===== config.mk =====
export PLATFORM = ihp-sg13g2
export DESIGN_NAME = bit_order_serializer
export DESIGN_NICKNAME = d
export VERILOG_FILES = /design/src/rtl/bit_order_serializer.sv
export SDC_FILE = /design/constraint.sdc
export NUM_CORES = 1
export LEC_CHECK = 0
export ABC_CLOCK_PERIOD_IN_PS = 1300
export BUFFER_PORTS_ARGS = -buffer_cell sg13g2_buf_2
export CAP_MARGIN = 40
export CORE_MARGIN = 24
export CORE_UTILIZATION = 45
export DETAILED_ROUTE_END_ITERATION = 12
export PLACE_DENSITY = 0.77
export SKIP_LAST_GASP = 1
export SLEW_MARGIN = 0
export SYNTH_ARGS = -nofsm -noshare
export SYNTH_HDL_FRONTEND = slang
export SYNTH_SLANG_ARGS = --single-unit

===== constraint.sdc =====
create_clock -name clk -period 1.3 [get_ports clk]
set_input_delay 0 -clock clk [delete_from_list [all_inputs] [get_ports clk]]
set_output_delay 0 -clock clk [all_outputs]
set_load 0.1 [all_outputs]

===== src/rtl/bit_order_serializer.sv =====
// bit_order_serializer
//   Parallel-to-serial transmitter. Accepts a DATA_WIDTH-bit word on a
//   valid/ready handshake and emits it one bit per accepted beat, MSB-first
//   or LSB-first as selected per word. LSB-first words are bit-reversed at
//   load time so the serial path always shifts out of the top bit.
//
// Ports
//   clk         clock, rising-edge
//   reset       asynchronous, active-high reset
//   din         parallel word to transmit
//   din_valid   din / lsb_first valid this cycle
//   din_ready   block can accept a word this cycle
//   lsb_first   1 = bit 0 first, 0 = bit DATA_WIDTH-1 first (sampled at accept)
//   dout        current serial bit
//   dout_valid  dout is a valid beat
//   dout_last   current beat is the final bit of the word
//   dout_ready  sink accepts the current beat this cycle
module bit_order_serializer #(
  parameter int DATA_WIDTH = 32
) (
  input  logic                  clk,
  input  logic                  reset,
  input  logic [DATA_WIDTH-1:0] din,
  input  logic                  din_valid,
  output logic                  din_ready,
  input  logic                  lsb_first,
  output logic                  dout,
  output logic                  dout_valid,
  output logic                  dout_last,
  input  logic                  dout_ready
);

  localparam int CW = $clog2(DATA_WIDTH);

  typedef enum logic {
    IDLE  = 1'b0,
    SHIFT = 1'b1
  } state_t;

  state_t                state;
  logic [DATA_WIDTH-1:0] sreg;
  logic [CW-1:0]         cnt;
  logic [DATA_WIDTH-1:0] din_rev;
  logic                  word_acc;
  logic                  beat_acc;

  always_comb begin
    din_rev = '0;
    for (int unsigned i = 0; i < DATA_WIDTH; i++) begin
      din_rev[i] = din[DATA_WIDTH-1-i];
    end
  end

  // Outputs depend only on registered state so nothing from din leaks through.
  assign dout       = (state == SHIFT) && sreg[DATA_WIDTH-1];
  assign dout_valid = (state == SHIFT);
  assign dout_last  = (state == SHIFT) && (cnt == CW'(DATA_WIDTH-1));

  // Combinational from dout_ready so a new word can load on the last-beat
  // edge, giving gapless back-to-back words.
  assign din_ready = !reset && ((state == IDLE) || (dout_last && dout_ready));

  assign word_acc = din_valid && din_ready;
  assign beat_acc = dout_valid && dout_ready;

  always_ff @(posedge clk or posedge reset) begin
    if (reset) begin
      state <= IDLE;
      sreg  <= '0;
      cnt   <= '0;
    end else if (word_acc) begin
      // In SHIFT this only happens on the last-beat accept, so loading here
      // also retires the finishing word.
      sreg  <= lsb_first ? din_rev : din;
      cnt   <= '0;
      state <= SHIFT;
    end else if (beat_acc) begin
      cnt <= cnt + CW'(1);
      if (dout_last) begin
        state <= IDLE;
        sreg  <= '0;
      end else begin
        sreg <= {sreg[DATA_WIDTH-2:0], 1'b0};
      end
    end
  end

endmodule


==> results of run 1 <==
[report_power, final]
part           switching, W  internal [W]
sequential         0.000197       0.00224
clock              0.000251      0.000258
combinational      0.000423      0.000340
total              0.000871       0.00284
[worst max-delay path, stage by stage (launching register included)]
cell and delay [ns]:
dfrbpq_1 0.24, nand4_1 0.19, o21ai_1 0.18, buf_2 0.13, and2_1 0.11, buf_8 0.12
[cells by family (layout without fill, tap and decap cells)]
family,Yosys count,in the layout,share of synthesized area
xor+xnor,4,4,0.0160
buf+inv,20,103,0.0748
compound gates,101,101,0.268
simple gates,51,51,0.130
flops,38,38,0.512
[layer usage]
layer	track usage	vias to the layer above	share of wire
Metal2	0.128	817	0.51
Metal1	-	973	-
Metal3	0.0891	19	0.47
Metal5	0	-	0
Metal4	0	0	0.012
[placed cells by master (no fill, tap or decap), drive strengths merged]
| cell | n |
|---|---|
| a21oi | 35 |
| a22oi | 32 |
| and2 | 6 |
| and3 | 1 |
| and4 | 1 |
| buf | 87 |
| dfrbpq | 38 |
| dlygate4sd3 | 12 |
| inv | 4 |
| nand2 | 6 |
| nand3 | 1 |
| nand4 | 2 |
| nor2b | 33 |
| o21ai | 34 |
| or3 | 1 |
| xnor2 | 4 |
[stage by stage]
| step | instances | area [µm²] | setup WS, ns | utilization | total power, W |
|---|---|---|---|---|---|
| 2_1_floorplan | 214 | 3640 | 0.0230 | - | 0.00295 |
| 3_3_place_gp | 271 | 4020 | 0.186 | 0.515 | 0.00313 |
| 3_5_place_dp | 271 | 4020 | 0.122 | 0.515 | 0.00317 |
| 4_1_cts | 293 | 4330 | 0.0427 | 0.555 | 0.00370 |
| 5_1_grt | 297 | 4400 | 0.0201 | 0.564 | 0.00389 |
| 6_report | 297 | 4400 | 0.112 | 0.564 | 0.00371 |
[path summary, 6_finish.rpt]
path                                      from              endpoint  slack [ns]  depth (start not counted)
setup / recovery            cnt[1]$_DFFE_PP0P_             din_ready        0.11                          5
hold / removal                         din[24]   sreg[7]$_DFFE_PP0P_       0.008                          3
setup reg to reg            cnt[1]$_DFFE_PP0P_   sreg[0]$_DFFE_PP0P_        0.13                          5
hold reg to reg            sreg[0]$_DFFE_PP0P_   sreg[0]$_DFFE_PP0P_        0.30                          2
max in group asynchronous                reset   sreg[2]$_DFFE_PP0P_        0.78                          4
min in group asynchronous                reset  sreg[14]$_DFFE_PP0P_        0.08                          2
[flip-flops by register name (all words and copies together) (netlist names)]
signal / count
sreg: 32
cnt: 5
dout_valid: 1
[cell type report]
type / count / share of cell area
multi-input combinational: 156 / 0.343
inverter: 2 / 0.00248
timing repair buffer: 90 / 0.199
clock inverter: 2 / 0.00248
sequential: 38 / 0.423
clock buffer: 9 / 0.0297
[what timing repair did]
| item | in CTS | in global routing |
|---|---|---|
| hold buffers | 10 | 2 |
| setup endpoints to repair | 1 | 2 |
| endpoints found under the hold margin | 10 | 2 |
| pin swaps | 1 | 2 |
| resized for setup | 1 | 3 |
| setup buffers | 1 | 2 |
==> metrics.md, run 1 <==
| Metric | Value |
|---|---|
| YS warnings | 1 |
| Initial Util | 0.466 |
| Post-synthesis sequential area ratio | 0.512 |
| Outcome | complete, no violations |
| Post-layout net count | 334 |
| Via Count | around 1800 |
| Register area | 0.00186 mm² |
| P&R area growth vs syn | 20.9% |
| Setup crit start kind | flip-flop |
| Synth cell count leaders | dfrbpq_1 (38), a21oi_1 (35), o21ai_1 (34) |
| Crit. End Element | output port |
| N_diodes | 0 |
| Top_reg_cell synth | dfrbpq_1 |
| Initial antenna violation count | 0 |
| CP Max Fanout | 5 |
| Setup CP Type | flip-flop to output port |
| Mapped Area | 0.00364 mm² |
| Slew Viols, Final | 0 |
| Yosys reg bits | 38 |
| Min Tclk post-route | 1.19 ns |
| Total track usage | 0.0533 |
| Layout cell share with drive strength beyond 1 | 0.192 |
| Top-count cell post-synth | dfrbpq_1 |
| WP data required | 1.30 ns |
| Period utilization | 0.914 |
| Leak pwr | 242 nW |
| Maximum VDD drop | between 9000 and 10000 µV |
| Cts bufs inserted | 9 |
| Core ar. | 0.00780 mm² |
| Critical Path AT | 1.19 ns |
| Drt first pass iters | 4 |
| Vias per cell | 6.09 |
| Reg clk slew, reported paths | 0.04 ns |
| Post-DP HPWL | 5560 µm |
| WL final | 7300 µm |
| Synth Net Count | 251 |
| Fmax | 841 MHz |
| N_taps | 0 |
| Max-fanout violation count | 0 |
| Hold WS | 0.00827 ns |
| Global-route wire length before repair | around 12000 µm |
| Netlist cell types | 18 |
| Multi-input logic area | 0.00151 mm² |
| Clock tree buffer depth | 2 |
| Wire length on Metal4 | 89 µm |
| Worst hold-check path type | input pin to flip-flop |
| Final setup TNS | 0 ns |
| Top cells by area, synth | dfrbpq_1 (51%), a22oi_1 (9.5%), a21oi_1 (8.7%) |
| Max cap viols | 0 |
| Yosys top cell by area | dfrbpq_1 |
| Die Y | 138 µm |
| H-Tree Depth | 3 |
| # port buffers | 40 |
| Final Hold Fails | 0 |
| Fill cells | approximately 420 |
| DIE WIDTH | ~140 µm |
| Post-route ant nets | 0 |
| DR iter-0 viols | 78 |
| CTS tree | done |
| Syn_area_per_cell | around 17 µm² |
| Total gr overflow | 0 |
| Final setup vio count | 0 |
| Per-cell routed wire length | 24.6 µm |
| DRC viols | 0 |
| Synth top area share | 0.512 |
| Pin count of the biggest net entering global routing | 9 |
| TritonCTS Sinks | 38 |
| RSZ-0062 raised after global routing | no |
| Die Area | 0.0190 mm² |
| Post-Synthesis Cells | about 210 |
| Metal2 wire length | 3750 µm |
| Routed Metal3 length | 3460 µm |
| Root buf cell | buf_4 |
| Skew final | 0.00306 ns |
| Routability cong. | 0.551 |
| Worst-Skew Late Latency | 0.22 ns |
| Max-slew headroom | 0.907 |
| Power per cell area | roughly 840 mW/mm² |
| IO Pins | 41 |
| Vias in the first global route | 1883 |
| Row count | 23 |
| Slew @ Worst Pin | between 0.2 and 0.25 ns |
No activity file was read; power rests on OpenSTA's default activity.
==> run 2, diff against run 1 <==
- CORE_MARGIN: 24 -> 20
==> run 2 against run 1 <==
Compared with the run above: power about the same; worst setup slack better by 0.0014 ns; global-route usage rose by 0.53 points; critical path depth unchanged; worst hold slack about the same; wire length is 1.4% lower; clock skew rose by 0.00053 ns; flip-flop and latch count unchanged; sequential share of layout area rose by 0.62 points; non-clock buffer count down 5.
==> metrics.md, run 2 (synthesized netlist as in run 1, its figures left out) <==
| Metric | Value |
|---|---|
| Setup crit start kind | flip-flop (unchanged) |
| Root buf cell | buf_4 (unchanged) |
| Max-slew headroom | 0.885 (was 0.907) |
| Setup CP Type | flip-flop to output port (unchanged) |
| Largest register by flop count | sreg (unchanged) |
| Final Hold Fails | 0 (unchanged) |
| # port buffers | 40 (unchanged) |
| WL final | 7200 µm (was 7300 µm) |
| Cts bufs inserted | 9 (unchanged) |
| Fill cells | 416 (was 419) |
| Max cap viols | 0 (unchanged) |
| Slew @ Worst Pin | 0.288 ns (was 0.233 ns) |
| Final setup TNS | 0 ns (unchanged) |
| Initial Util | 0.469 (was 0.466) |
| Crit. End Element | output port (unchanged) |
| Maximum VDD drop | 7470 µV (was 9280 µV) |
| Layout Utilization | 0.558 (was 0.564) |
| Crit-path cells | nand4_1 -> o21ai_1 -> buf_2 -> and2_1 -> buf_4 (was nand4_1 -> o21ai_1 -> buf_2 -> and2_1 -> buf_8) |
| Placed Cells | 270 (was 271) |
| Core ar. | 0.00776 mm² (was 0.00780 mm²) |
| Min Tclk post-route | 1.19 ns (about the same) |
| Leak pwr | 242 nW (about the same) |
| IO Pins | 41 (unchanged) |
| Layout cell share with drive strength beyond 1 | 0.192 (about the same) |
| Outcome | complete, no violations (unchanged) |
| Wire length on Metal4 | 115 µm (was 89 µm) |
| DRC viols | 0 (unchanged) |
| Worst hold-check path type | input pin to flip-flop (unchanged) |
| Die Area | 0.0169 mm² (was 0.0190 mm²) |
| Clock tree buffer depth | 2 (unchanged) |
| Post-DP HPWL | 5590 µm (was 5560 µm) |
| DIE WIDTH | 130 µm (was 138 µm) |
| N_taps | 0 (unchanged) |
| Skew final | 0.00359 ns (was 0.00306 ns) |
| Routability cong. | 0.551 (about the same) |
| CP Max Fanout | 6 (was 5) |
| Sum of buffers and inverters on the critical path | 2 (unchanged) |
| Vias per cell | 6.21 (was 6.09) |
| Routed Metal3 length | 3250 µm (was 3460 µm) |
| Per-cell routed wire length | 24.6 µm (about the same) |
| Total track usage | 0.0586 (was 0.0533) |
| Global-route wire length before repair | 11200 µm (was 11600 µm) |
| Power per cell area | 856 mW/mm² (was 844 mW/mm²) |
| WP data required | 1.30 ns (about the same) |
| H-Tree Depth | 3 (unchanged) |
| N_diodes | 0 (unchanged) |
| Vias in the first global route | 1846 (was 1883) |
| Max FFs per register | 32 (unchanged) |
| Die Y | 130 µm (was 138 µm) |
| Post-route ant nets | 0 (unchanged) |
| Slew Viols, Final | 0 (unchanged) |
| Commonest cells after routing, fill and taps aside | buf_2 (43), dfrbpq_1 (38), a21oi_1 (35), o21ai_1 (34), nor2b_1 (33) (was buf_2 (44), dfrbpq_1 (38), a21oi_1 (34), o21ai_1 (34), nor2b_1 (33)) |
| P&R area growth vs syn | 19.2% (was 20.9%) |
| Metal2 wire length | 3830 µm (was 3750 µm) |
| Row count | 23 (unchanged) |
| Reg clk slew, reported paths | 0.04 ns (about the same) |
| Top delay family on crit path | buffers and inverters (was simple AND/OR/NAND/NOR gates) |
| Tot Pwr | 0.00371 W (about the same) |
| Worst path slowest cell | dfrbpq_1 (unchanged) |
| Final Non-Filler Cells | 292 (was 297) |
| Fmax | 842 MHz (was 841 MHz) |
| Commonest non-fill, non-tap cell in the layout | buf_2 (unchanged) |
| Total gr overflow | 0 (unchanged) |
| TritonCTS Sinks | 38 (unchanged) |
| DR iter-0 viols | 79 (was 78) |
| Max stage delay on crit path | 0.24 ns (about the same) |
| Max-fanout violation count | 0 (unchanged) |
| Via Count | 1813 (was 1809) |
| Final setup vio count | 0 (unchanged) |
| Post-place setup slack | 0.0789 ns (was 0.122 ns) |
| Pin count of the biggest net entering global routing | 9 (unchanged) |
| Initial antenna violation count | 0 (unchanged) |
| Setup slack after layout | 0.113 ns (was 0.112 ns) |
| Post-layout net count | 329 (was 334) |
| CTS tree | done (unchanged) |
| Worst-Skew Late Latency | 0.22 ns (about the same) |
| RSZ-0062 raised after global routing | no (unchanged) |
| Drt first pass iters | 4 (unchanged) |
| Period utilization | 0.913 (was 0.914) |
| Critical Path AT | 1.19 ns (about the same) |
[run 2: layout make-up]
class / count / area [µm²] / share of cell area
sequential: 38 / 1860 / 0.429
multi-input combinational: 156 / 1500 / 0.347
timing repair buffer: 85 / 816 / 0.188
clock buffer: 9 / 131 / 0.0301
clock inverter: 2 / 10.9 / 0.00251
inverter: 2 / 10.9 / 0.00251
[run 2: path summary, 6_finish.rpt]
kind | from | end | slack [ns] | cells past startpoint
worst min register to register | sreg[0]$_DFFE_PP0P_ | sreg[0]$_DFFE_PP0P_ | 0.29 | 2
max in group asynchronous | reset | sreg[25]$_DFFE_PP0P_ | 0.76 | 4
min in group asynchronous | reset | sreg[18]$_DFFE_PP0P_ | 0.13 | 2
worst max-delay path | cnt[0]$_DFFE_PP0P_ | din_ready | 0.11 | 5
worst max register to register | dout_valid$_DFFE_PP0P_ | sreg[15]$_DFFE_PP0P_ | 0.14 | 6
worst min-delay path | din[2] | sreg[29]$_DFFE_PP0P_ | 0.008 | 3
[run 2: stage by stage]
stage | hold WS (ns) | area, µm²
2_1_floorplan | 0.142 | 3640
3_3_place_gp | 0.229 | 4010
3_5_place_dp | 0.230 | 4010
4_1_cts | 0.000587 | 4260
5_1_grt | 0.00427 | 4330
6_report | 0.00802 | 4330
[run 2: worst register-to-register path: cells and delay by family (launching register included)]
kind | cells | stage delay [ns]
buf+inv | 2 | 0.28
flops | 1 | 0.24
compound gates | 3 | 0.41
simple gates | 1 | 0.10
[run 2: per-layer routing]
layer | GRT usage | up-vias | part of all wire
Metal4 | 0 | 0 | 0.016
Metal5 | 0 | - | 0
Metal3 | 0.0913 | 33 | 0.45
Metal1 | - | 968 | -
Metal2 | 0.151 | 812 | 0.53
[run 2: timing repair]
item | 4_1_cts | 5_1_grt
hold endpoints to repair | 6 | 4
hold buffers | 6 | 4
resized for setup | 1 | 2
setup endpoints to repair | 1 | 25
pin swaps | 0 | 1
setup buffers | 0 | 1
[run 2: power by group]
group,internal (W),switching [W]
Sequential,0.00224,0.000199
Combinational,0.000330,0.000425
Clock,0.000258,0.000254
==> run 3, diff against run 2 <==
- BUFFER_PORTS_ARGS: -buffer_cell sg13g2_buf_2 -> -buffer_cell sg13g2_buf_4
- PLACE_DENSITY: 0.77 -> 0.68
==> run 3 against run 2 <==
Compared with the run above: global-route usage hardly changed; worst hold slack worse by 0.0037 ns; largest power group unchanged; critical path type unchanged; clock skew is 0.0010 ns higher.
==> metrics.md, run 3 (synthesized netlist as in run 1, its figures left out) <==
| Metric | Value |
|---|---|
| Net Sw Power | 0.000861 W (was 0.000877 W) |
| Reg clk slew, reported paths | 0.04 ns (about the same) |
| DRC viols | 0 (unchanged) |
| Max FFs per register | 32 (unchanged) |
| Root buf cell | buf_4 (unchanged) |
| Total track usage | 0.0584 (was 0.0586) |
| Period utilization | 0.924 (was 0.913) |
| Commonest non-fill, non-tap cell in the layout | buf_4 (was buf_2) |
| DIE WIDTH | 130 µm (unchanged) |
| Initial antenna violation count | 0 (unchanged) |
| Layout cell share with drive strength beyond 1 | 0.184 (was 0.192) |
| CTS tree | done (unchanged) |
| Slew Viols, Final | 0 (unchanged) |
| Critical Path AT | 1.20 ns (was 1.19 ns) |
| Post-layout net count | 325 (was 329) |
| Leak pwr | 232 nW (was 242 nW) |
| Clk network pwr share | 0.138 (about the same) |
| Vias per cell | 6.10 (was 6.21) |
| CP Max Fanout | 6 (unchanged) |
| Comb pwr share | 0.202 (was 0.203) |
| N_taps | 0 (unchanged) |
| # port buffers | 40 (unchanged) |
| Per-cell routed wire length | 24.4 µm (was 24.6 µm) |
| Outcome | complete, no violations (unchanged) |
| Cts bufs inserted | 9 (unchanged) |
| R2r setup slk | 0.13 ns (was 0.14 ns) |
| Max-fanout violation count | 0 (unchanged) |
| Final Hold Fails | 0 (unchanged) |
| Crit. End Element | output port (unchanged) |
| Final setup vio count | 0 (unchanged) |
| Area after DPL | 0.00419 mm² (was 0.00401 mm²) |
| Slew @ Worst Pin | 0.303 ns (was 0.288 ns) |
| P&R area growth vs syn | 23.0% (was 19.2%) |
| Max cap viols | 0 (unchanged) |
| Die Area | 0.0169 mm² (unchanged) |
| TritonCTS Sinks | 38 (unchanged) |
| Switching Share | 0.232 (was 0.237) |
| Initial Util | 0.469 (unchanged) |
| Setup CP Type | flip-flop to output port (unchanged) |
| IO Pins | 41 (unchanged) |
| WL final | 7030 µm (was 7200 µm) |
| Worst hold-check path type | input pin to flip-flop (unchanged) |
| Tot Pwr | 0.00371 W (about the same) |
| Row count | 23 (unchanged) |
| Drt first pass iters | 4 (unchanged) |
| N_diodes | 0 (unchanged) |
| Fmax | 832 MHz (was 842 MHz) |
| Post-place setup slack | 0.134 ns (was 0.0789 ns) |
| Setup crit start kind | flip-flop (unchanged) |
| Die Y | 130 µm (unchanged) |
| H-Tree Depth | 3 (unchanged) |
| Layout Utilization | 0.576 (was 0.558) |
| Pin count of the biggest net entering global routing | 9 (unchanged) |
| Vias in the first global route | 1800 (was 1846) |
| Via Count | 1756 (was 1813) |
| Final setup TNS | 0 ns (unchanged) |
| Max-slew headroom | 0.879 (was 0.885) |
| RSZ-0062 raised after global routing | no (unchanged) |
| Worst-Skew Late Latency | 0.22 ns (about the same) |
| Setup slack after layout | 0.0985 ns (was 0.113 ns) |
| Post-DP HPWL | 5560 µm (was 5590 µm) |
| Seq pwr share | 0.659 (about the same) |
| DR iter-0 viols | 87 (was 79) |
| Post-route ant nets | 0 (unchanged) |
| Power per cell area | 829 mW/mm² (was 856 mW/mm²) |
| Routability cong. | 0.540 (was 0.551) |
| Fin area | 0.00447 mm² (was 0.00433 mm²) |
| Commonest cells after routing, fill and taps aside | buf_4 (49), dfrbpq_1 (38), a21oi_1 (35), o21ai_1 (34), nor2b_1 (33) (was buf_2 (43), dfrbpq_1 (38), a21oi_1 (35), o21ai_1 (34), nor2b_1 (33)) |
| Largest register by flop count | sreg (unchanged) |
| Skew final | 0.00461 ns (was 0.00359 ns) |
| WP data required | 1.30 ns (about the same) |
| Maximum VDD drop | 5610 µV (was 7470 µV) |
| Min Tclk post-route | 1.20 ns (was 1.19 ns) |
| Total gr overflow | 0 (unchanged) |
| Core ar. | 0.00776 mm² (unchanged) |
| Global-route wire length before repair | 11000 µm (was 11200 µm) |
| Clock tree buffer depth | 2 (unchanged) |
| Internal power | 0.00285 W (was 0.00283 W) |
## run 3: changes by cell type in the layout (fill, tap and decap cells not counted), sizes merged
cell,before,now
buf,84,82
dlygate4sd3,10,8
## run 3: final cells by class
type,count,area (µm²)
multi-input combinational,156,1500
timing repair buffer,81,956
sequential,38,1860
inverter,2,10.9
clock buffer,9,131
clock inverter,2,10.9
fill,438,3290
## run 3: path summary, 6_finish.rpt
kind | start | endpoint | cells past startpoint
min in group asynchronous | reset | cnt[2]$_DFFE_PP0P_ | 3
min reg2reg | sreg[0]$_DFFE_PP0P_ | sreg[0]$_DFFE_PP0P_ | 2
min | din[8] | sreg[23]$_DFFE_PP0P_ | 3
max in group asynchronous | reset | sreg[23]$_DFFE_PP0P_ | 5
max reg2reg | cnt[0]$_DFFE_PP0P_ | sreg[4]$_DFFE_PP0P_ | 5
max | cnt[0]$_DFFE_PP0P_ | din_ready | 5
## run 3: metal layers
metal,up-vias,wire length (µm),track usage
Metal4,0,95,0
Metal3,20,3120,0.0921
Metal2,782,3820,0.149
Metal5,-,0,0
Metal1,954,-,-
## run 3: critical path, stage by stage (launching register included)
cell and delay [ns]:
dfrbpq_1 0.24, nand4_1 0.17, o21ai_1 0.17, buf_2 0.14
and2_1 0.10, buf_4 0.16
## run 3: power by group through the flow
stage / clock network [W] / registers [W] / logic (W)
after floorplan: 0 / 0.00242 / 0.000527
after global placement: 0 / 0.00245 / 0.000717
after detailed placement: 0 / 0.00246 / 0.000730
after CTS: 0.000520 / 0.00244 / 0.000748
after global routing: 0.000569 / 0.00248 / 0.000835
final: 0.000513 / 0.00245 / 0.000750
## run 3: metrics by stage
step	cells	hold slack (ns)
after detailed placement	268	0.217
after global placement	268	0.227
final	288	0.00430
after CTS	286	0.000817
after floorplan	214	0.142
after global routing	288	0.00323
## run 3: timing repair
| item | in CTS | in global routing |
|---|---|---|
| resized for setup | 0 | 1 |
| setup buffers | 0 | 1 |
| hold endpoints to repair | 7 | 1 |
| hold buffers | 7 | 1 |
| setup endpoints to repair | 0 | 2 |
